`src/rtl/sram_adapter_pkg.sv`:
```
// ----------------------------------------------------------------------------
// sram_adapter_pkg
//   Shared types for the val/rdy to single-port SRAM adapter.
//   - req_type_t  : request/response kind (READ / WRITE)
//   - resp_hdr_t  : response header {type, opaque tag}; the data field width
//                   depends on the SRAM word width, so the full entry struct
//                   is declared inside the adapter using this header.
//   - OPQ_W       : opaque tag width
// ----------------------------------------------------------------------------
package sram_adapter_pkg;

    localparam int OPQ_W = 8;

    typedef enum logic {
        READ  = 1'b0,
        WRITE = 1'b1
    } req_type_t;

    typedef struct packed {
        req_type_t          rtype;
        logic [OPQ_W-1:0]   opq;
    } resp_hdr_t;

    // True when one more entry may be admitted without exceeding depth.
    function automatic logic credit_ok(input int unsigned used, input int unsigned depth);
        return (used < depth);
    endfunction

endpackage

```
`src/rtl/sram_resp_queue.sv`:
```
// ----------------------------------------------------------------------------
// sram_resp_queue
//   Plain DEPTH-entry FIFO (no bypass) holding SRAM responses.
//   Ports:
//     clk, rst_n        clock, asynchronous active-low reset
//     enq_val/enq_rdy   enqueue handshake, enq_data payload
//     deq_val/deq_rdy   dequeue handshake, deq_data payload (head entry)
//     occ               current number of stored entries
//   Pointers wrap modulo DEPTH, so DEPTH need not be a power of two.
// ----------------------------------------------------------------------------
module sram_resp_queue #(
    parameter  int DEPTH = 3,
    parameter  int W     = 8,
    localparam int PW    = (DEPTH > 1) ? $clog2(DEPTH) : 1,
    localparam int CW    = $clog2(DEPTH + 1)
) (
    input  logic          clk,
    input  logic          rst_n,
    input  logic          enq_val,
    output logic          enq_rdy,
    input  logic [W-1:0]  enq_data,
    output logic          deq_val,
    input  logic          deq_rdy,
    output logic [W-1:0]  deq_data,
    output logic [CW-1:0] occ
);

    logic [W-1:0]  mem_q [DEPTH];
    logic [PW-1:0] wr_ptr_q, wr_ptr_d;
    logic [PW-1:0] rd_ptr_q, rd_ptr_d;
    logic [CW-1:0] occ_q, occ_d;
    logic          enq_fire_s;
    logic          deq_fire_s;

    // Handshake and head-of-queue outputs from registered state.
    always_comb begin
        enq_rdy    = (occ_q != CW'(DEPTH));
        deq_val    = (occ_q != {CW{1'b0}});
        deq_data   = mem_q[rd_ptr_q];
        occ        = occ_q;
        enq_fire_s = enq_val & enq_rdy;
        deq_fire_s = deq_val & deq_rdy;
    end

    // Next pointer / occupancy; simultaneous enq+deq keeps occ unchanged.
    always_comb begin
        wr_ptr_d = wr_ptr_q;
        rd_ptr_d = rd_ptr_q;
        occ_d    = occ_q;
        if (enq_fire_s) begin
            wr_ptr_d = (wr_ptr_q == PW'(DEPTH - 1)) ? {PW{1'b0}} : wr_ptr_q + {{(PW-1){1'b0}}, 1'b1};
        end else begin
            wr_ptr_d = wr_ptr_q;
        end
        if (deq_fire_s) begin
            rd_ptr_d = (rd_ptr_q == PW'(DEPTH - 1)) ? {PW{1'b0}} : rd_ptr_q + {{(PW-1){1'b0}}, 1'b1};
        end else begin
            rd_ptr_d = rd_ptr_q;
        end
        case ({enq_fire_s, deq_fire_s})
            2'b10:   occ_d = occ_q + {{(CW-1){1'b0}}, 1'b1};
            2'b01:   occ_d = occ_q - {{(CW-1){1'b0}}, 1'b1};
            default: occ_d = occ_q;
        endcase
    end

    // Pointer and occupancy registers; reset flushes the queue.
    always_ff @(posedge clk or negedge rst_n) begin
        if (!rst_n) begin
            wr_ptr_q <= {PW{1'b0}};
            rd_ptr_q <= {PW{1'b0}};
            occ_q    <= {CW{1'b0}};
        end else begin
            wr_ptr_q <= wr_ptr_d;
            rd_ptr_q <= rd_ptr_d;
            occ_q    <= occ_d;
        end
    end

    // Entry storage; contents are meaningless while occ is zero, so no reset.
    always_ff @(posedge clk) begin
        if (enq_fire_s) begin
            mem_q[wr_ptr_q] <= enq_data;
        end
    end

endmodule

```
`src/rtl/sram_valrdy_adapter.sv`:
```
// ----------------------------------------------------------------------------
// sram_valrdy_adapter
//   Converts a val/rdy request stream into single-port SRAM macro pins and
//   returns read data (captured from O1 one cycle after the read) through a
//   response queue exposed as a val/rdy stream.
//   Ports:
//     clk, reset                 clock, asynchronous active-low reset
//     req_val/req_rdy            request handshake
//     req_type/addr/data/wmask/opq  request fields (type 0 = read, 1 = write)
//     resp_val/resp_rdy          response handshake
//     resp_type/opq/data         response fields (data is 0 for write acks)
//     A1 CSB1 WEB1 I1 WBM1 OEB1  SRAM macro inputs (active-low strobes)
//     O1                         SRAM read data
//   Configuration macro:
//     SRAM_WRITE_ACK_EN  when defined, writes also return an ack response
//                        and consume a queue credit; otherwise writes are
//                        fire-and-forget.
//   Admission is credit based: req_rdy is asserted only when the queue has
//   room for every response already in flight, so responses are never lost.
// ----------------------------------------------------------------------------
module sram_valrdy_adapter
    import sram_adapter_pkg::*;
#(
    parameter int num_bits   = 128,
    parameter int num_words  = 256,
    parameter int RESP_DEPTH = 3
) (
    input  logic                          clk,
    input  logic                          reset,
    input  logic                          req_val,
    output logic                          req_rdy,
    input  logic                          req_type,
    input  logic [$clog2(num_words)-1:0]  req_addr,
    input  logic [num_bits-1:0]           req_data,
    input  logic [num_bits/8-1:0]         req_wmask,
    input  logic [OPQ_W-1:0]              req_opq,
    output logic                          resp_val,
    input  logic                          resp_rdy,
    output logic                          resp_type,
    output logic [OPQ_W-1:0]              resp_opq,
    output logic [num_bits-1:0]           resp_data,
    output logic [$clog2(num_words)-1:0]  A1,
    output logic                          CSB1,
    output logic                          WEB1,
    output logic [num_bits-1:0]           I1,
    output logic [num_bits-1:0]           WBM1,
    output logic                          OEB1,
    input  logic [num_bits-1:0]           O1
);

    localparam int NB = num_bits / 8;
    localparam int CW = $clog2(RESP_DEPTH + 1);

    typedef struct packed {
        resp_hdr_t           hdr;
        logic [num_bits-1:0] data;
    } resp_entry_t;

    localparam int EW = $bits(resp_entry_t);

    logic             req_fire_s;
    logic             wr_fire_s;
    logic             s1_val_q, s1_val_d;
    req_type_t        s1_type_q, s1_type_d;
    logic [OPQ_W-1:0] s1_opq_q, s1_opq_d;
    logic             s1_enq_s;
    logic             q_enq_val_s;
    logic             q_enq_rdy_s;
    resp_entry_t      q_enq_data_s;
    logic [EW-1:0]    q_deq_data_s;
    resp_entry_t      q_head_s;
    logic [CW-1:0]    q_occ_s;
    logic [CW:0]      used_s;

    // Credit check: queued entries plus the one about to be enqueued from stage 1.
    always_comb begin
        used_s     = {1'b0, q_occ_s} + {{CW{1'b0}}, s1_enq_s};
        req_rdy    = reset & credit_ok(int'(used_s), RESP_DEPTH);
        req_fire_s = req_val & req_rdy;
        wr_fire_s  = req_fire_s & req_type;
    end

    // SRAM pins driven straight from the request, gated by the fire.
    always_comb begin
        CSB1 = ~req_fire_s;
        WEB1 = ~wr_fire_s;
        A1   = req_addr;
        I1   = req_data;
        WBM1 = {num_bits{1'b0}};
        for (int j = 0; j < NB; j++) begin
            WBM1[8*j +: 8] = {8{req_wmask[j] & wr_fire_s}};
        end
        OEB1 = ~(s1_val_q & (s1_type_q == READ));
    end

    // Stage-1 next state: remember what was issued to the SRAM this cycle.
    always_comb begin
        s1_val_d  = req_fire_s;
        s1_type_d = s1_type_q;
        s1_opq_d  = s1_opq_q;
        if (req_fire_s) begin
            s1_type_d = req_type_t'(req_type);
            s1_opq_d  = req_opq;
        end else begin
            s1_type_d = s1_type_q;
            s1_opq_d  = s1_opq_q;
        end
    end

    // Stage-1 registers; reset drops any request in flight.
    always_ff @(posedge clk or negedge reset) begin
        if (!reset) begin
            s1_val_q  <= 1'b0;
            s1_type_q <= READ;
            s1_opq_q  <= {OPQ_W{1'b0}};
        end else begin
            s1_val_q  <= s1_val_d;
            s1_type_q <= s1_type_d;
            s1_opq_q  <= s1_opq_d;
        end
    end

    // Which stage-1 operations produce a response entry.
    always_comb begin
`ifdef SRAM_WRITE_ACK_EN
        s1_enq_s = s1_val_q;
`else
        s1_enq_s = s1_val_q & (s1_type_q == READ);
`endif
    end

    // Build the queue entry; O1 is valid in the cycle after the read fire.
    always_comb begin
        q_enq_data_s.hdr.rtype = s1_type_q;
        q_enq_data_s.hdr.opq   = s1_opq_q;
        q_enq_data_s.data      = (s1_type_q == READ) ? O1 : {num_bits{1'b0}};
        // Credits guarantee q_enq_rdy_s here; the gate keeps the FIFO safe regardless.
        q_enq_val_s            = s1_enq_s & q_enq_rdy_s;
    end

    sram_resp_queue #(
        .DEPTH (RESP_DEPTH),
        .W     (EW)
    ) u_resp_queue (
        .clk      (clk),
        .rst_n    (reset),
        .enq_val  (q_enq_val_s),
        .enq_rdy  (q_enq_rdy_s),
        .enq_data (q_enq_data_s),
        .deq_val  (resp_val),
        .deq_rdy  (resp_rdy),
        .deq_data (q_deq_data_s),
        .occ      (q_occ_s)
    );

    // Unpack the queue head onto the response port.
    always_comb begin
        q_head_s  = resp_entry_t'(q_deq_data_s);
        resp_type = q_head_s.hdr.rtype;
        resp_opq  = q_head_s.hdr.opq;
        resp_data = q_head_s.data;
    end

endmodule

```
`config.mk`:
```
export PLATFORM = asap7
export DESIGN_NAME = sram_valrdy_adapter
export DESIGN_NICKNAME = d
export VERILOG_FILES = /design/src/rtl/sram_adapter_pkg.sv /design/src/rtl/sram_resp_queue.sv /design/src/rtl/sram_valrdy_adapter.sv
export SDC_FILE = /design/constraint.sdc
export NUM_CORES = 1
export LEC_CHECK = 0
export BUFFER_PORTS_ARGS = -buffer_cell BUFx4_ASAP7_75t_R
export CORE_AREA = 1 1 33 33.2
export CORNER = WC
export DETAILED_ROUTE_END_ITERATION = 10
export DIE_AREA = 0 0 34 34.2
export PLACE_DENSITY = 0.51
export SLEW_MARGIN = 10
export SYNTH_ARGS = -nofsm -noshare
export SYNTH_HDL_FRONTEND = slang
export SYNTH_SLANG_ARGS = --single-unit
```
`constraint.sdc`:
```
# times in ps, capacitances in fF
create_clock -name clk -period 540 [get_ports clk]
set_clock_uncertainty 10 [all_clocks]
set_input_delay 0 -clock clk [delete_from_list [all_inputs] [get_ports clk]]
set_output_delay 0 -clock clk [all_outputs]
set_load 5 [all_outputs]
```
==> results of run 1 <==
==> metal layers <==
metal | vias up | share of wire | track usage
M4 | 433 | 0.088 | 0.02349
M1 | 9534 | - | -
M7 | - | 0 | 0
M2 | 12980 | 0.39 | 0.1781
M6 | 0 | 0 | 0.003711
M3 | 1428 | 0.48 | 0.1644
M5 | 0 | 0.046 | 0.02279
==> worst max-delay path, stage by stage (launching register included) <==
cell,delay (ps)
DFFASRHQNx1,87
BUFx10,54
BUFx10,53
NAND2x1,17
OA211x2,54
AO21x1,41
BUFx4,52
==> sequential cells by signal, summed over array words and instances (netlist names) <==
signal                 cells
u_resp_queue.occ           2
s1_opq_q                   8
u_resp_queue.wr_ptr_q      2
s1_val_q                   1
s1_type_q                  1
u_resp_queue.mem_q       411
u_resp_queue.rd_ptr_q      2
==> cell families (layout without fill, tap and decap cells) <==
group	after synthesis	in the layout	synth area share
and+or+nand+nor	722	722	0.2107
buffers and inverters	703	1545	0.1526
AOI/OAI and AO/OA	701	703	0.2215
DFF	427	427	0.4146
other	1	16	0.0001440
xor gates and xnor gates	1	1	0.0005281
==> path summary, 6_finish.rpt <==
kind,slack [ps],end,startpoint
min in group asynchronous,23,s1_opq_q[3]$_DFFE_PN0P_,reset
max reg2reg,28,u_resp_queue.mem_q[0][38]$_DFFE_PP_,u_resp_queue.occ[0]$_DFFE_PN0P_
max,14,resp_data[124],u_resp_queue.rd_ptr_q[0]$_DFFE_PN0P_
max in group asynchronous,448,u_resp_queue.rd_ptr_q[0]$_DFFE_PN0P_,reset
min,10,u_resp_queue.mem_q[1][16]$_DFFE_PP_,O1[16]
min reg2reg,71,u_resp_queue.mem_q[2][136]$_DFFE_PP_,u_resp_queue.mem_q[2][136]$_DFFE_PP_
==> repair_timing <==
item / in CTS / in global routing
setup buffers: 7 / 5
hold buffers: 600 / 109
hold endpoints to repair: 550 / 101
endpoints found under the setup margin: 267 / 233
cloned: 2 / 2
resized for setup: 75 / 56
pin swaps: 4 / 3
==> cells in the final DEF (no fill, tap or decap), types with 7 or more instances in the layout <==
master / count
INVx1: 281
AOI21x1: 8
BUFx3: 11
BUFx6f: 16
BUFx10: 7
DFFASRHQNx1: 16
BUFx16f: 26
AO21x1: 459
OA21x2: 21
BUFx4: 377
BUFx4f: 57
NOR2x1: 141
AND2x2: 393
TIEHIx1: 16
DFFHQNx1: 411
NAND2x1: 157
OA211x2: 138
AO21x2: 66
AND3x2: 13
BUFx2: 748
AO22x1: 8
==> power by group <==
part | internal [mW] | switching (mW)
registers | 1.33 | 0.142
logic | 1.22 | 1.21
clock network | 0.313 | 0.261
==> cell type report <==
class,instances,share of cell area
well taps,296,0.02178
multi-input cells,1426,0.3335
clock buffers,41,0.02597
clock inverters,4,0.0007358
flip-flops and latches,427,0.3177
inverters,283,0.03197
repair buffers,1217,0.2666
tie cells,16,0.001766
==> out/metrics.csv, run 1 <==
stage,metric,value,unit
place,hpwl,5215,um
finish,nets,3690,
route,num_vias,24380,
sta,fin_hold_ws,9.675,ps
setup_path,arrival,516,ps
grt,grt_pass1_vias,23410,
synth,ys_warn_count,1,
sta,grt_setup_unrepaired,yes,
floorplanning,initial_core_util,0.2982,
flow_run,maxCapViolations,0,
route,wire_per_inst,2.264,um
synth,synth_commonest_cells,"AO21x1 (459), DFFHQNx1 (411), AND2x2 (393)",
sta,hold_viol,0,
synth,synth_area,303.7,um2
synth,synth-async-reset-ratio,0.03747,
setup_path,cp-start-kind,register,
grt,grt_pass1_wl,12220,um
finish,final_cells,3710,
sta,setup_slack,14.11,ps
synth,syn_area_per_cell,0.1189,um2
route,avgViaCountPerCell,6.570,
synth,ys_types,29,
power_and_ir_drop,powerDensity,11310,nW/um2
finish,multi_input_area,132.2,um2
place,gp_congestion,0.5599,
clocking,cts_buffers,26,
finish,final_area,396.3,um2
route,routed_wl,8399,um
finish,n_antenna_cell,0,
run_status,status,completed,
min_path,min_path_type,in -> reg,
clocking,clk_path_buf_depth,3,
sta,slew_headroom,0.3634,
sta,finalCriticalPeriod,525.9,ps
sta,max_freq,1902,MHz
power_and_ir_drop,vdd_drop_max,4.387,mV
place,dpl_cell_area,329.2,um2
synth,netlist.area_leader.share,0.3946,
synth,synth.area.top_cells,"DFFHQNx1 (39%), AO21x1 (13%), AND2x2 (11%)",
place,dp_cells,2941,
route,drc_errors,0,
synth,ys.flop_type,DFFHQNx1,
synth,yosysSeqAreaShare,0.4146,
synth,synth_top_area_cell,DFFHQNx1,
floorplanning,die_h,34.20,um
grt,grt_overflow,0,
synth,ys_ff_latch,427,
floorplanning,core,1019,um2
grt,grtUsageTotal,0.08027,
clocking,worstSkewPairLatency,143,ps
setup_path,required,530,ps
clocking,htree_levels,1,
route,postRouteAntennaNets,0,
setup_path,cp_max_fo,26,
sta,finalCritPeriodShare,0.9739,
floorplanning,dieArea,1163,um2
place,post-place-ws,41.72,ps
route,dr.pass1.iters,4,
sta,slew_violations,0,
clocking,cts.sinks,427,
clocking,cts_tree,built,
sta,finalSetupViolCount,0,
grt,grt_max_degree,72,
floorplanning,ios,699,
sta,fin_tns_setup,0,ps
route,m4_length,742,um
floorplanning,rows,118,
sta,max_slew.worst_pin.slew,203.7,ps
route,initialDrtViolationCount,414,
finish,drive_gt1_frac,0.5580,
clocking,path_clk_slew,23,ps
place,portBuffers,426,
setup_path,critPathKind,reg -> out,
route,wl_m2,3243,um
finish,fillers,4879,
finish,ff_latch_area,125.9,um2
setup_path,r2r_cells,9,
finish,areaGrowthSynthToFinish,30.49,%
power_and_ir_drop,power,4.481,mW
finish,utilization,0.3891,
setup_path,critPathCaptureType,output port,
min_path,min_path_cells,6,
power_and_ir_drop,p_leak,5608,nW
synth,yosysMostFrequentCell,AO21x1,
synth,synth_cells,2555,
floorplanning,die_w,34,um
route,routed-wl-m3,4024,um
clocking,root_buffer,BUFx8,
(Power assumes the default switching activity.)
==> run 2, diff against run 1 <==
--- a/config.mk
+++ b/config.mk
@@ -14,4 +14,6 @@
 export SLEW_MARGIN = 10
 export SYNTH_ARGS = -nofsm -noshare
 export SYNTH_HDL_FRONTEND = slang
+export SYNTH_HIERARCHICAL = 1
+export SYNTH_MINIMUM_KEEP_SIZE = 0
 export SYNTH_SLANG_ARGS = --single-unit
==> out/metrics.csv, run 2 <==
stage,metric,value,unit,change
sta,slew_headroom,0.1531,,-0.2103
grt,grt_pass1_wl,12330,um,+0.92%
synth,ys_types,27,,-6.9%
min_path,min_path_cells,6,,unchanged
route,routed_wl,8995,um,+7.1%
sta,grt_setup_unrepaired,yes,,
synth,netlist.area_leader.share,0.3942,,-0.0004163
sta,max_slew.worst_pin.slew,271.0,ps,+67.30 ps
place,dpl_cell_area,329.8,um2,+0.17%
grt,grt_overflow,0,,unchanged
min_path,min-delay-start,O1[32],,
clocking,cts.sinks,427,,unchanged
sta,setup_slack,-14.72,ps,-28.83 ps
route,drc_errors,0,,unchanged
clocking,cts_tree,built,,
sta,max_freq,1803,MHz,-5.2%
setup_path,cp-start-kind,register,,
power_and_ir_drop,combPwrFrac,0.563,,+0.020
place,portBuffers,426,,unchanged
clocking,htree_levels,1,,unchanged
clocking,clk_path_buf_depth,3,,unchanged
route,initialDrtViolationCount,454,,+9.7%
power_and_ir_drop,power_frac_clock,0.124,,-0.004
synth,synth_area,304.0,um2,+0.11%
finish,drive_gt1_frac,0.5278,,-0.03020
floorplanning,rows,118,,unchanged
synth,synth_commonest_cells,"AO21x1 (553), DFFHQNx1 (411), BUFx2 (336)",,
route,m4_length,769,um,+3.6%
finish,final_area,431.1,um2,+8.8%
floorplanning,die_w,34,um,unchanged
clocking,worstSkewPairLatency,143,ps,about the same
sta,finalCritPeriodShare,1.027,,+0.05339
run_status,violations,negative setup slack,,
finish,fillers,4831,,-0.98%
synth,synth_top_area_cell,DFFHQNx1,,
power_and_ir_drop,powerDensity,11550,nW/um2,+2.2%
min_path,min_path_type,in -> reg,,
finish,areaGrowthSynthToFinish,41.81,%,
route,wl_m2,3621,um,+12%
finish,multi_input_area,132.6,um2,+0.36%
setup_path,timing.rr.end,u_resp_queue/mem_q[1][5]$_DFFE_PP_,,
clocking,cts_buffers,27,,+3.8%
finish,ff_latch_area,125.9,um2,unchanged
setup_path,critPathKind,reg -> out,,
power_and_ir_drop,p_switching,1.759,mW,+9.0%
setup_path,required,530,ps,about the same
finish,final_cells,3911,,+5.4%
route,avgViaCountPerCell,6.388,,-2.8%
clocking,path_clk_slew,24,ps,about the same
floorplanning,ios,699,,unchanged
floorplanning,core,1019,um2,unchanged
synth,syn_area_per_cell,0.1181,um2,-0.63%
place,post-place-ws,48.90,ps,+7.179 ps
setup_path,r2r_start,s1_val_q$_DFF_PN0_,,
route,num_vias,24980,,+2.5%
place,gp_congestion,0.5488,,-2.0%
run_status,status,"finished, violations left",,
setup_path,r2r_slack,12,ps,-16 ps
power_and_ir_drop,switching_share,0.3531,,-0.006995
power_and_ir_drop,pwr-share-seq,0.313,,-0.016
route,wire_per_inst,2.300,um,+1.6%
synth,yosysMostFrequentCell,AO21x1,,
flow_run,maxCapViolations,0,,unchanged
finish,nets,3887,,+5.3%
synth,synth-async-reset-ratio,0.03747,,unchanged
synth,synth.area.top_cells,"DFFHQNx1 (39%), AO21x1 (16%), BUFx2 (8.1%)",,
setup_path,cp_max_fo,8,,-69%
power_and_ir_drop,p_leak,6344,nW,+13%
route,postRouteAntennaNets,0,,unchanged
grt,grt_max_degree,71,,-1.4%
floorplanning,dieArea,1163,um2,unchanged
sta,hold_viol,0,,unchanged
place,dp_cells,2965,,+0.82%
finish,layout_common_cells,"BUFx2 (850), AO21x1 (552), DFFHQNx1 (411), INVx1 (290), NOR2x1 (274)",,
finish,top_regs,"u_resp_queue/mem_q x411, s1_opq_q x8",,
sta,finalCriticalPeriod,554.7,ps,+28.83 ps
finish,largest_reg_flops,411,,unchanged
grt,grt_pass1_vias,23370,,-0.18%
route,dr.pass1.iters,4,,unchanged
floorplanning,die_h,34.20,um,unchanged
setup_path,critPathCaptureType,output port,,
synth,synth_cells,2574,,+0.74%
setup_path,r2r_cells,7,,-2
setup_path,arrival,545,ps,+29 ps
finish,n_antenna_cell,0,,unchanged
finish,mostFrequentLayoutCell,BUFx2,,
synth,ys_warn_count,33,,+32
route,routed-wl-m3,4241,um,+5.4%
sta,finalSetupViolCount,97,,+97
floorplanning,initial_core_util,0.2985,,+0.0003152
synth,ys.flop_type,DFFHQNx1,,
sta,slew_violations,0,,unchanged
min_path,min_to,u_resp_queue/mem_q[0][32]$_DFFE_PP_,,
synth,yosysSeqAreaShare,0.4142,,-0.0004374
power_and_ir_drop,p_int,3.215,mW,+12%
grt,grtUsageTotal,0.08081,,+0.0005384
power_and_ir_drop,power,4.980,mW,+11%
clocking,root_buffer,BUFx8,,
finish,regMostFlops,u_resp_queue/mem_q,,
synth,ys_ff_latch,427,,unchanged
power_and_ir_drop,vdd_drop_max,5.105,mV,+16%
place,hpwl,5033,um,-3.5%
[run 2: cell types whose count changed after synthesis, moves of 8 or more]
| cell | change |
|---|---|
| AO22x1 | -8 |
| BUFx2 | -42 |
| INVx1 | +14 |
| AND2x2 | -127 |
| BUFx3 | +38 |
| NOR2x1 | +133 |
| AO21x1 | +94 |
| AO21x2 | -66 |
| OA21x2 | -14 |
[run 2: worst max-delay path by stage]
stage | from | to | cells after the start
floorplan | s1_type_q$_DFFE_PN0P_ | u_resp_queue/wr_ptr_q[0]$_DFFE_PN0P_ | 9
global placement | s1_val_q$_DFF_PN0_ | u_resp_queue/mem_q[1][45]$_DFFE_PP_ | 7
detailed placement | s1_type_q$_DFFE_PN0P_ | u_resp_queue/mem_q[2][18]$_DFFE_PP_ | 7
CTS | u_resp_queue/occ[0]$_DFFE_PN0P_ | WBM1[125] | 7
global route | u_resp_queue/occ[0]$_DFFE_PN0P_ | WBM1[21] | 7
finish | u_resp_queue/occ[0]$_DFFE_PN0P_ | WBM1[98] | 7
[run 2: worst max-delay path, stage by stage, from the launching register on]
cell	delay, ps
DFFASRHQNx1	93
BUFx3	40
INVx3	13
INVx2	8
OA211x2	71
OA21x2	67
AND3x4	67
BUFx6f	37
[run 2: what timing repair did]
| action | in CTS | in global routing |
|---|---|---|
| setup buffers | 13 | 20 |
| cloned | 12 | 32 |
| setup endpoints to repair | 262 | 295 |
| hold buffers | 609 | 215 |
| endpoints found under the hold margin | 549 | 195 |
| pin swaps | 20 | 29 |
| gates resized for setup | 303 | 413 |
[run 2: logic make-up (layout without fill, tap and decap cells)]
| logic type | count (synthesis) | count (layout) | share of synthesized area |
|---|---|---|---|
| AOI/OAI and AO/OA | 708 | 711 | 0.2191 |
| and+or+nand+nor | 717 | 717 | 0.2066 |
| other | 2 | 16 | 0.0002877 |
| DFF | 427 | 427 | 0.4142 |
| buffers and inverters | 720 | 1744 | 0.1598 |
[run 2: area by class of cell]
type	instances	area share
multi-input combinational	1428	0.3076
timing repair buffer	1396	0.3198
clock buffer	41	0.02529
tap	296	0.02002
inverter	298	0.03118
tie	16	0.001623
clock inverter	9	0.002367
sequential	427	0.2920
[run 2: per-layer routing]
layer  track usage  share of wire  up-vias
M2          0.1860           0.40    13210
M5         0.01248          0.040        2
M3          0.1672           0.47     1430
M7               0              0        -
M6        0.003287              0        0
M4         0.02457          0.085      409
M1               -              -     9930
[run 2: power by group through the flow]
stage | logic (mW) | clock network [mW] | registers (mW)
detailed placement | 2.16 | 0 | 1.58
floorplan | 1.67 | 0 | 1.56
global route | 2.92 | 0.649 | 1.58
CTS | 2.41 | 0.625 | 1.55
global placement | 2.14 | 0 | 1.58
finish | 2.80 | 0.616 | 1.56
[run 2: per-stage QoR]
step / hold WS, ps / setup TNS, ps / util
floorplan: -38.25 / 0 / -
detailed placement: -9.897 / 0 / 0.3238
global route: 0.4634 / -5116 / 0.4233
finish: 7.627 / -937.6 / 0.4233
global placement: -9.897 / 0 / 0.3238
CTS: -79.52 / -2307 / 0.3897
==> run 3, diff against run 2 <==
--- a/config.mk
+++ b/config.mk
@@ -10,7 +10,7 @@
 export CORNER = WC
 export DETAILED_ROUTE_END_ITERATION = 10
 export DIE_AREA = 0 0 34 34.2
-export PLACE_DENSITY = 0.51
+export PLACE_DENSITY_LB_ADDON = 0.25
 export SLEW_MARGIN = 10
 export SYNTH_ARGS = -nofsm -noshare
 export SYNTH_HDL_FRONTEND = slang
==> out/metrics.csv, run 3 (same netlist as run 2, synthesis figures left out) <==
stage,metric,value,unit,change
run_status,status,"finished, violations left",,
run_status,violations,negative setup slack,,
finish,largest_reg_flops,411,,unchanged
sta,finalCritPeriodShare,1.014,,-0.01372
setup_path,critPathCaptureType,output port,,
route,avgViaCountPerCell,6.385,,about the same
sta,hold_viol,0,,unchanged
route,initialDrtViolationCount,450,,-0.88%
min_path,min_path_type,in -> reg,,
place,portBuffers,426,,unchanged
flow_run,maxCapViolations,0,,unchanged
power_and_ir_drop,power,4.607,mW,-7.5%
sta,max_slew.worst_pin.slew,259.7,ps,-11.28 ps
clocking,path_clk_slew,23,ps,about the same
power_and_ir_drop,powerDensity,11190,nW/um2,-3.1%
power_and_ir_drop,switching_share,0.3600,,+0.006836
setup_path,cp_num_buf_inv,4,,unchanged
setup_path,crit_family,compound AO/OA/AOI/OAI gates,,
clocking,cts.sinks,427,,unchanged
place,dpl_cell_area,328.6,um2,-0.37%
floorplanning,dieArea,1163,um2,unchanged
setup_path,cp_max_fo,8,,unchanged
grt,grt_pass1_vias,23260,,-0.46%
grt,grt_max_degree,75,,+5.6%
sta,max_freq,1827,MHz,+1.4%
setup_path,worstPathCellList,"BUFx3, INVx3, INVx2, OA211x2, OA21x2, AND3x4, BUFx4f",,
sta,grt_setup_unrepaired,yes,,
power_and_ir_drop,p_int,2.943,mW,-8.5%
place,gp_congestion,0.5521,,+0.60%
floorplanning,rows,118,,unchanged
finish,nets,3812,,-1.9%
route,postRouteAntennaNets,0,,unchanged
finish,utilization,0.4042,,-0.01911
clocking,clk_path_buf_depth,3,,unchanged
sta,fin_hold_ws,6.960,ps,-0.6672 ps
sta,slew_headroom,0.1884,,+0.03524
finish,final_area,411.7,um2,-4.5%
route,routed_wl,8618,um,-4.2%
finish,top_regs,"u_resp_queue/mem_q x411, s1_opq_q x8",,
setup_path,arrival,537,ps,-7 ps
setup_path,cpPeakStageDelay,93,ps,about the same
route,num_vias,24480,,-2.0%
clocking,cts_tree,built,,
floorplanning,initial_core_util,0.2985,,unchanged
floorplanning,core,1019,um2,unchanged
grt,grt_overflow,0,,unchanged
clocking,root_buffer,BUFx8,,
power_and_ir_drop,vdd_drop_max,4.690,mV,-8.1%
sta,slew_violations,0,,unchanged
floorplanning,ios,699,,unchanged
grt,grt_pass1_wl,12000,um,-2.7%
clocking,cts_buffers,27,,unchanged
finish,n_antenna_cell,0,,unchanged
setup_path,critPathKind,reg -> out,,
power_and_ir_drop,power_frac_clock,0.128,,+0.004
power_and_ir_drop,pwr-share-seq,0.337,,+0.024
clocking,htree_levels,1,,unchanged
route,wire_per_inst,2.248,um,-2.3%
power_and_ir_drop,combPwrFrac,0.534,,-0.029
floorplanning,die_h,34.20,um,unchanged
setup_path,required,530,ps,about the same
power_and_ir_drop,p_switching,1.658,mW,-5.7%
route,drc_errors,0,,unchanged
power_and_ir_drop,p_leak,5846,nW,-7.9%
floorplanning,die_w,34,um,unchanged
finish,mostFrequentLayoutCell,BUFx2,,
finish,fillers,4873,,+0.87%
setup_path,worst_path_max_delay_cell,DFFASRHQNx1,,
finish,regMostFlops,u_resp_queue/mem_q,,
route,dr.pass1.iters,4,,unchanged
place,post-place-ws,13.43,ps,-35.46 ps
sta,finalCriticalPeriod,547.3,ps,-7.411 ps
sta,finalSetupViolCount,81,,-16%
clocking,worstSkewPairLatency,142,ps,about the same
finish,layout_common_cells,"BUFx2 (820), AO21x1 (553), DFFHQNx1 (411), INVx1 (290), BUFx4 (277)",,
finish,areaGrowthSynthToFinish,35.41,%,
sta,setup_slack,-7.305,ps,+7.411 ps
finish,drive_gt1_frac,0.5124,,-0.01536
setup_path,cp-start-kind,register,,
place,hpwl,4948,um,-1.7%
grt,grtUsageTotal,0.07825,,-0.002554
==> run 3: per-stage QoR <==
stage	instances	TNS (ps)
after floorplan	2588	0
after global placement	2961	0
after detailed placement	2961	0
after CTS	3638	-1601
after global routing	3834	-2871
final	3834	-310.7
==> run 3: metal layers <==
metal  wire length, um  global-route usage  share of wire
M7                   0                   0              0
M6                   0            0.003552              0
M5                 387             0.01373          0.045
M4                 745             0.02484          0.086
M3                4061              0.1620           0.47
M2                3423              0.1775           0.40
==> run 3: worst min-delay path, delay by kind of cell <==
| kind | cells | cell delay, ps |
|---|---|---|
| compound gates | 1 | 31 |
| buf+inv | 4 | 120 |
| simple gates | 1 | 27 |
==> run 3: cell type report <==
cell class | instances | area [um2] | area share
clock buffers | 40 | 10.19 | 0.02476
clock inverters | 8 | 0.9769 | 0.002373
inverters | 298 | 13.33 | 0.03237
multi-input cells | 1428 | 131.5 | 0.3195
flip-flops and latches | 427 | 125.9 | 0.3059
well taps | 296 | 8.631 | 0.02097
tie cells | 16 | 0.6998 | 0.001700
repair buffers | 1320 | 120.3 | 0.2923
repair inverters | 1 | 0.05832 | 0.0001417
==> run 3: power by group through the flow <==
| stage | clock network [mW] | registers, mW | logic [mW] |
|---|---|---|---|
| 5_1_grt | 0.623 | 1.57 | 2.58 |
| 3_3_place_gp | 0 | 1.58 | 2.13 |
| 4_1_cts | 0.601 | 1.55 | 2.33 |
| 6_report | 0.591 | 1.55 | 2.46 |
| 3_5_place_dp | 0 | 1.58 | 2.14 |
| 2_1_floorplan | 0 | 1.56 | 1.67 |
==> run 3: worst paths after layout <==
check	slack, ps	start	cells past startpoint	to
min reg2reg	83	u_resp_queue/wr_ptr_q[1]$_DFFE_PN0P_	1	u_resp_queue/wr_ptr_q[1]$_DFFE_PN0P_
max in group asynchronous	449	reset	7	u_resp_queue/rd_ptr_q[1]$_DFFE_PN0P_
max reg2reg	21	u_resp_queue/occ[0]$_DFFE_PN0P_	9	u_resp_queue/mem_q[2][5]$_DFFE_PP_
min in group asynchronous	20	reset	7	s1_opq_q[1]$_DFFE_PN0P_
max	-7	u_resp_queue/occ[0]$_DFFE_PN0P_	7	WBM1[20]
min	7	O1[95]	6	u_resp_queue/mem_q[2][95]$_DFFE_PP_
==> run 3: timing repair <==
action                     CTS  global route
hold endpoints to repair   549           181
gates cloned                 5            15
hold buffers               609           178
pin swaps                   18            13
resized for setup          213           183
setup buffers               15             4
setup endpoints to repair  276           432
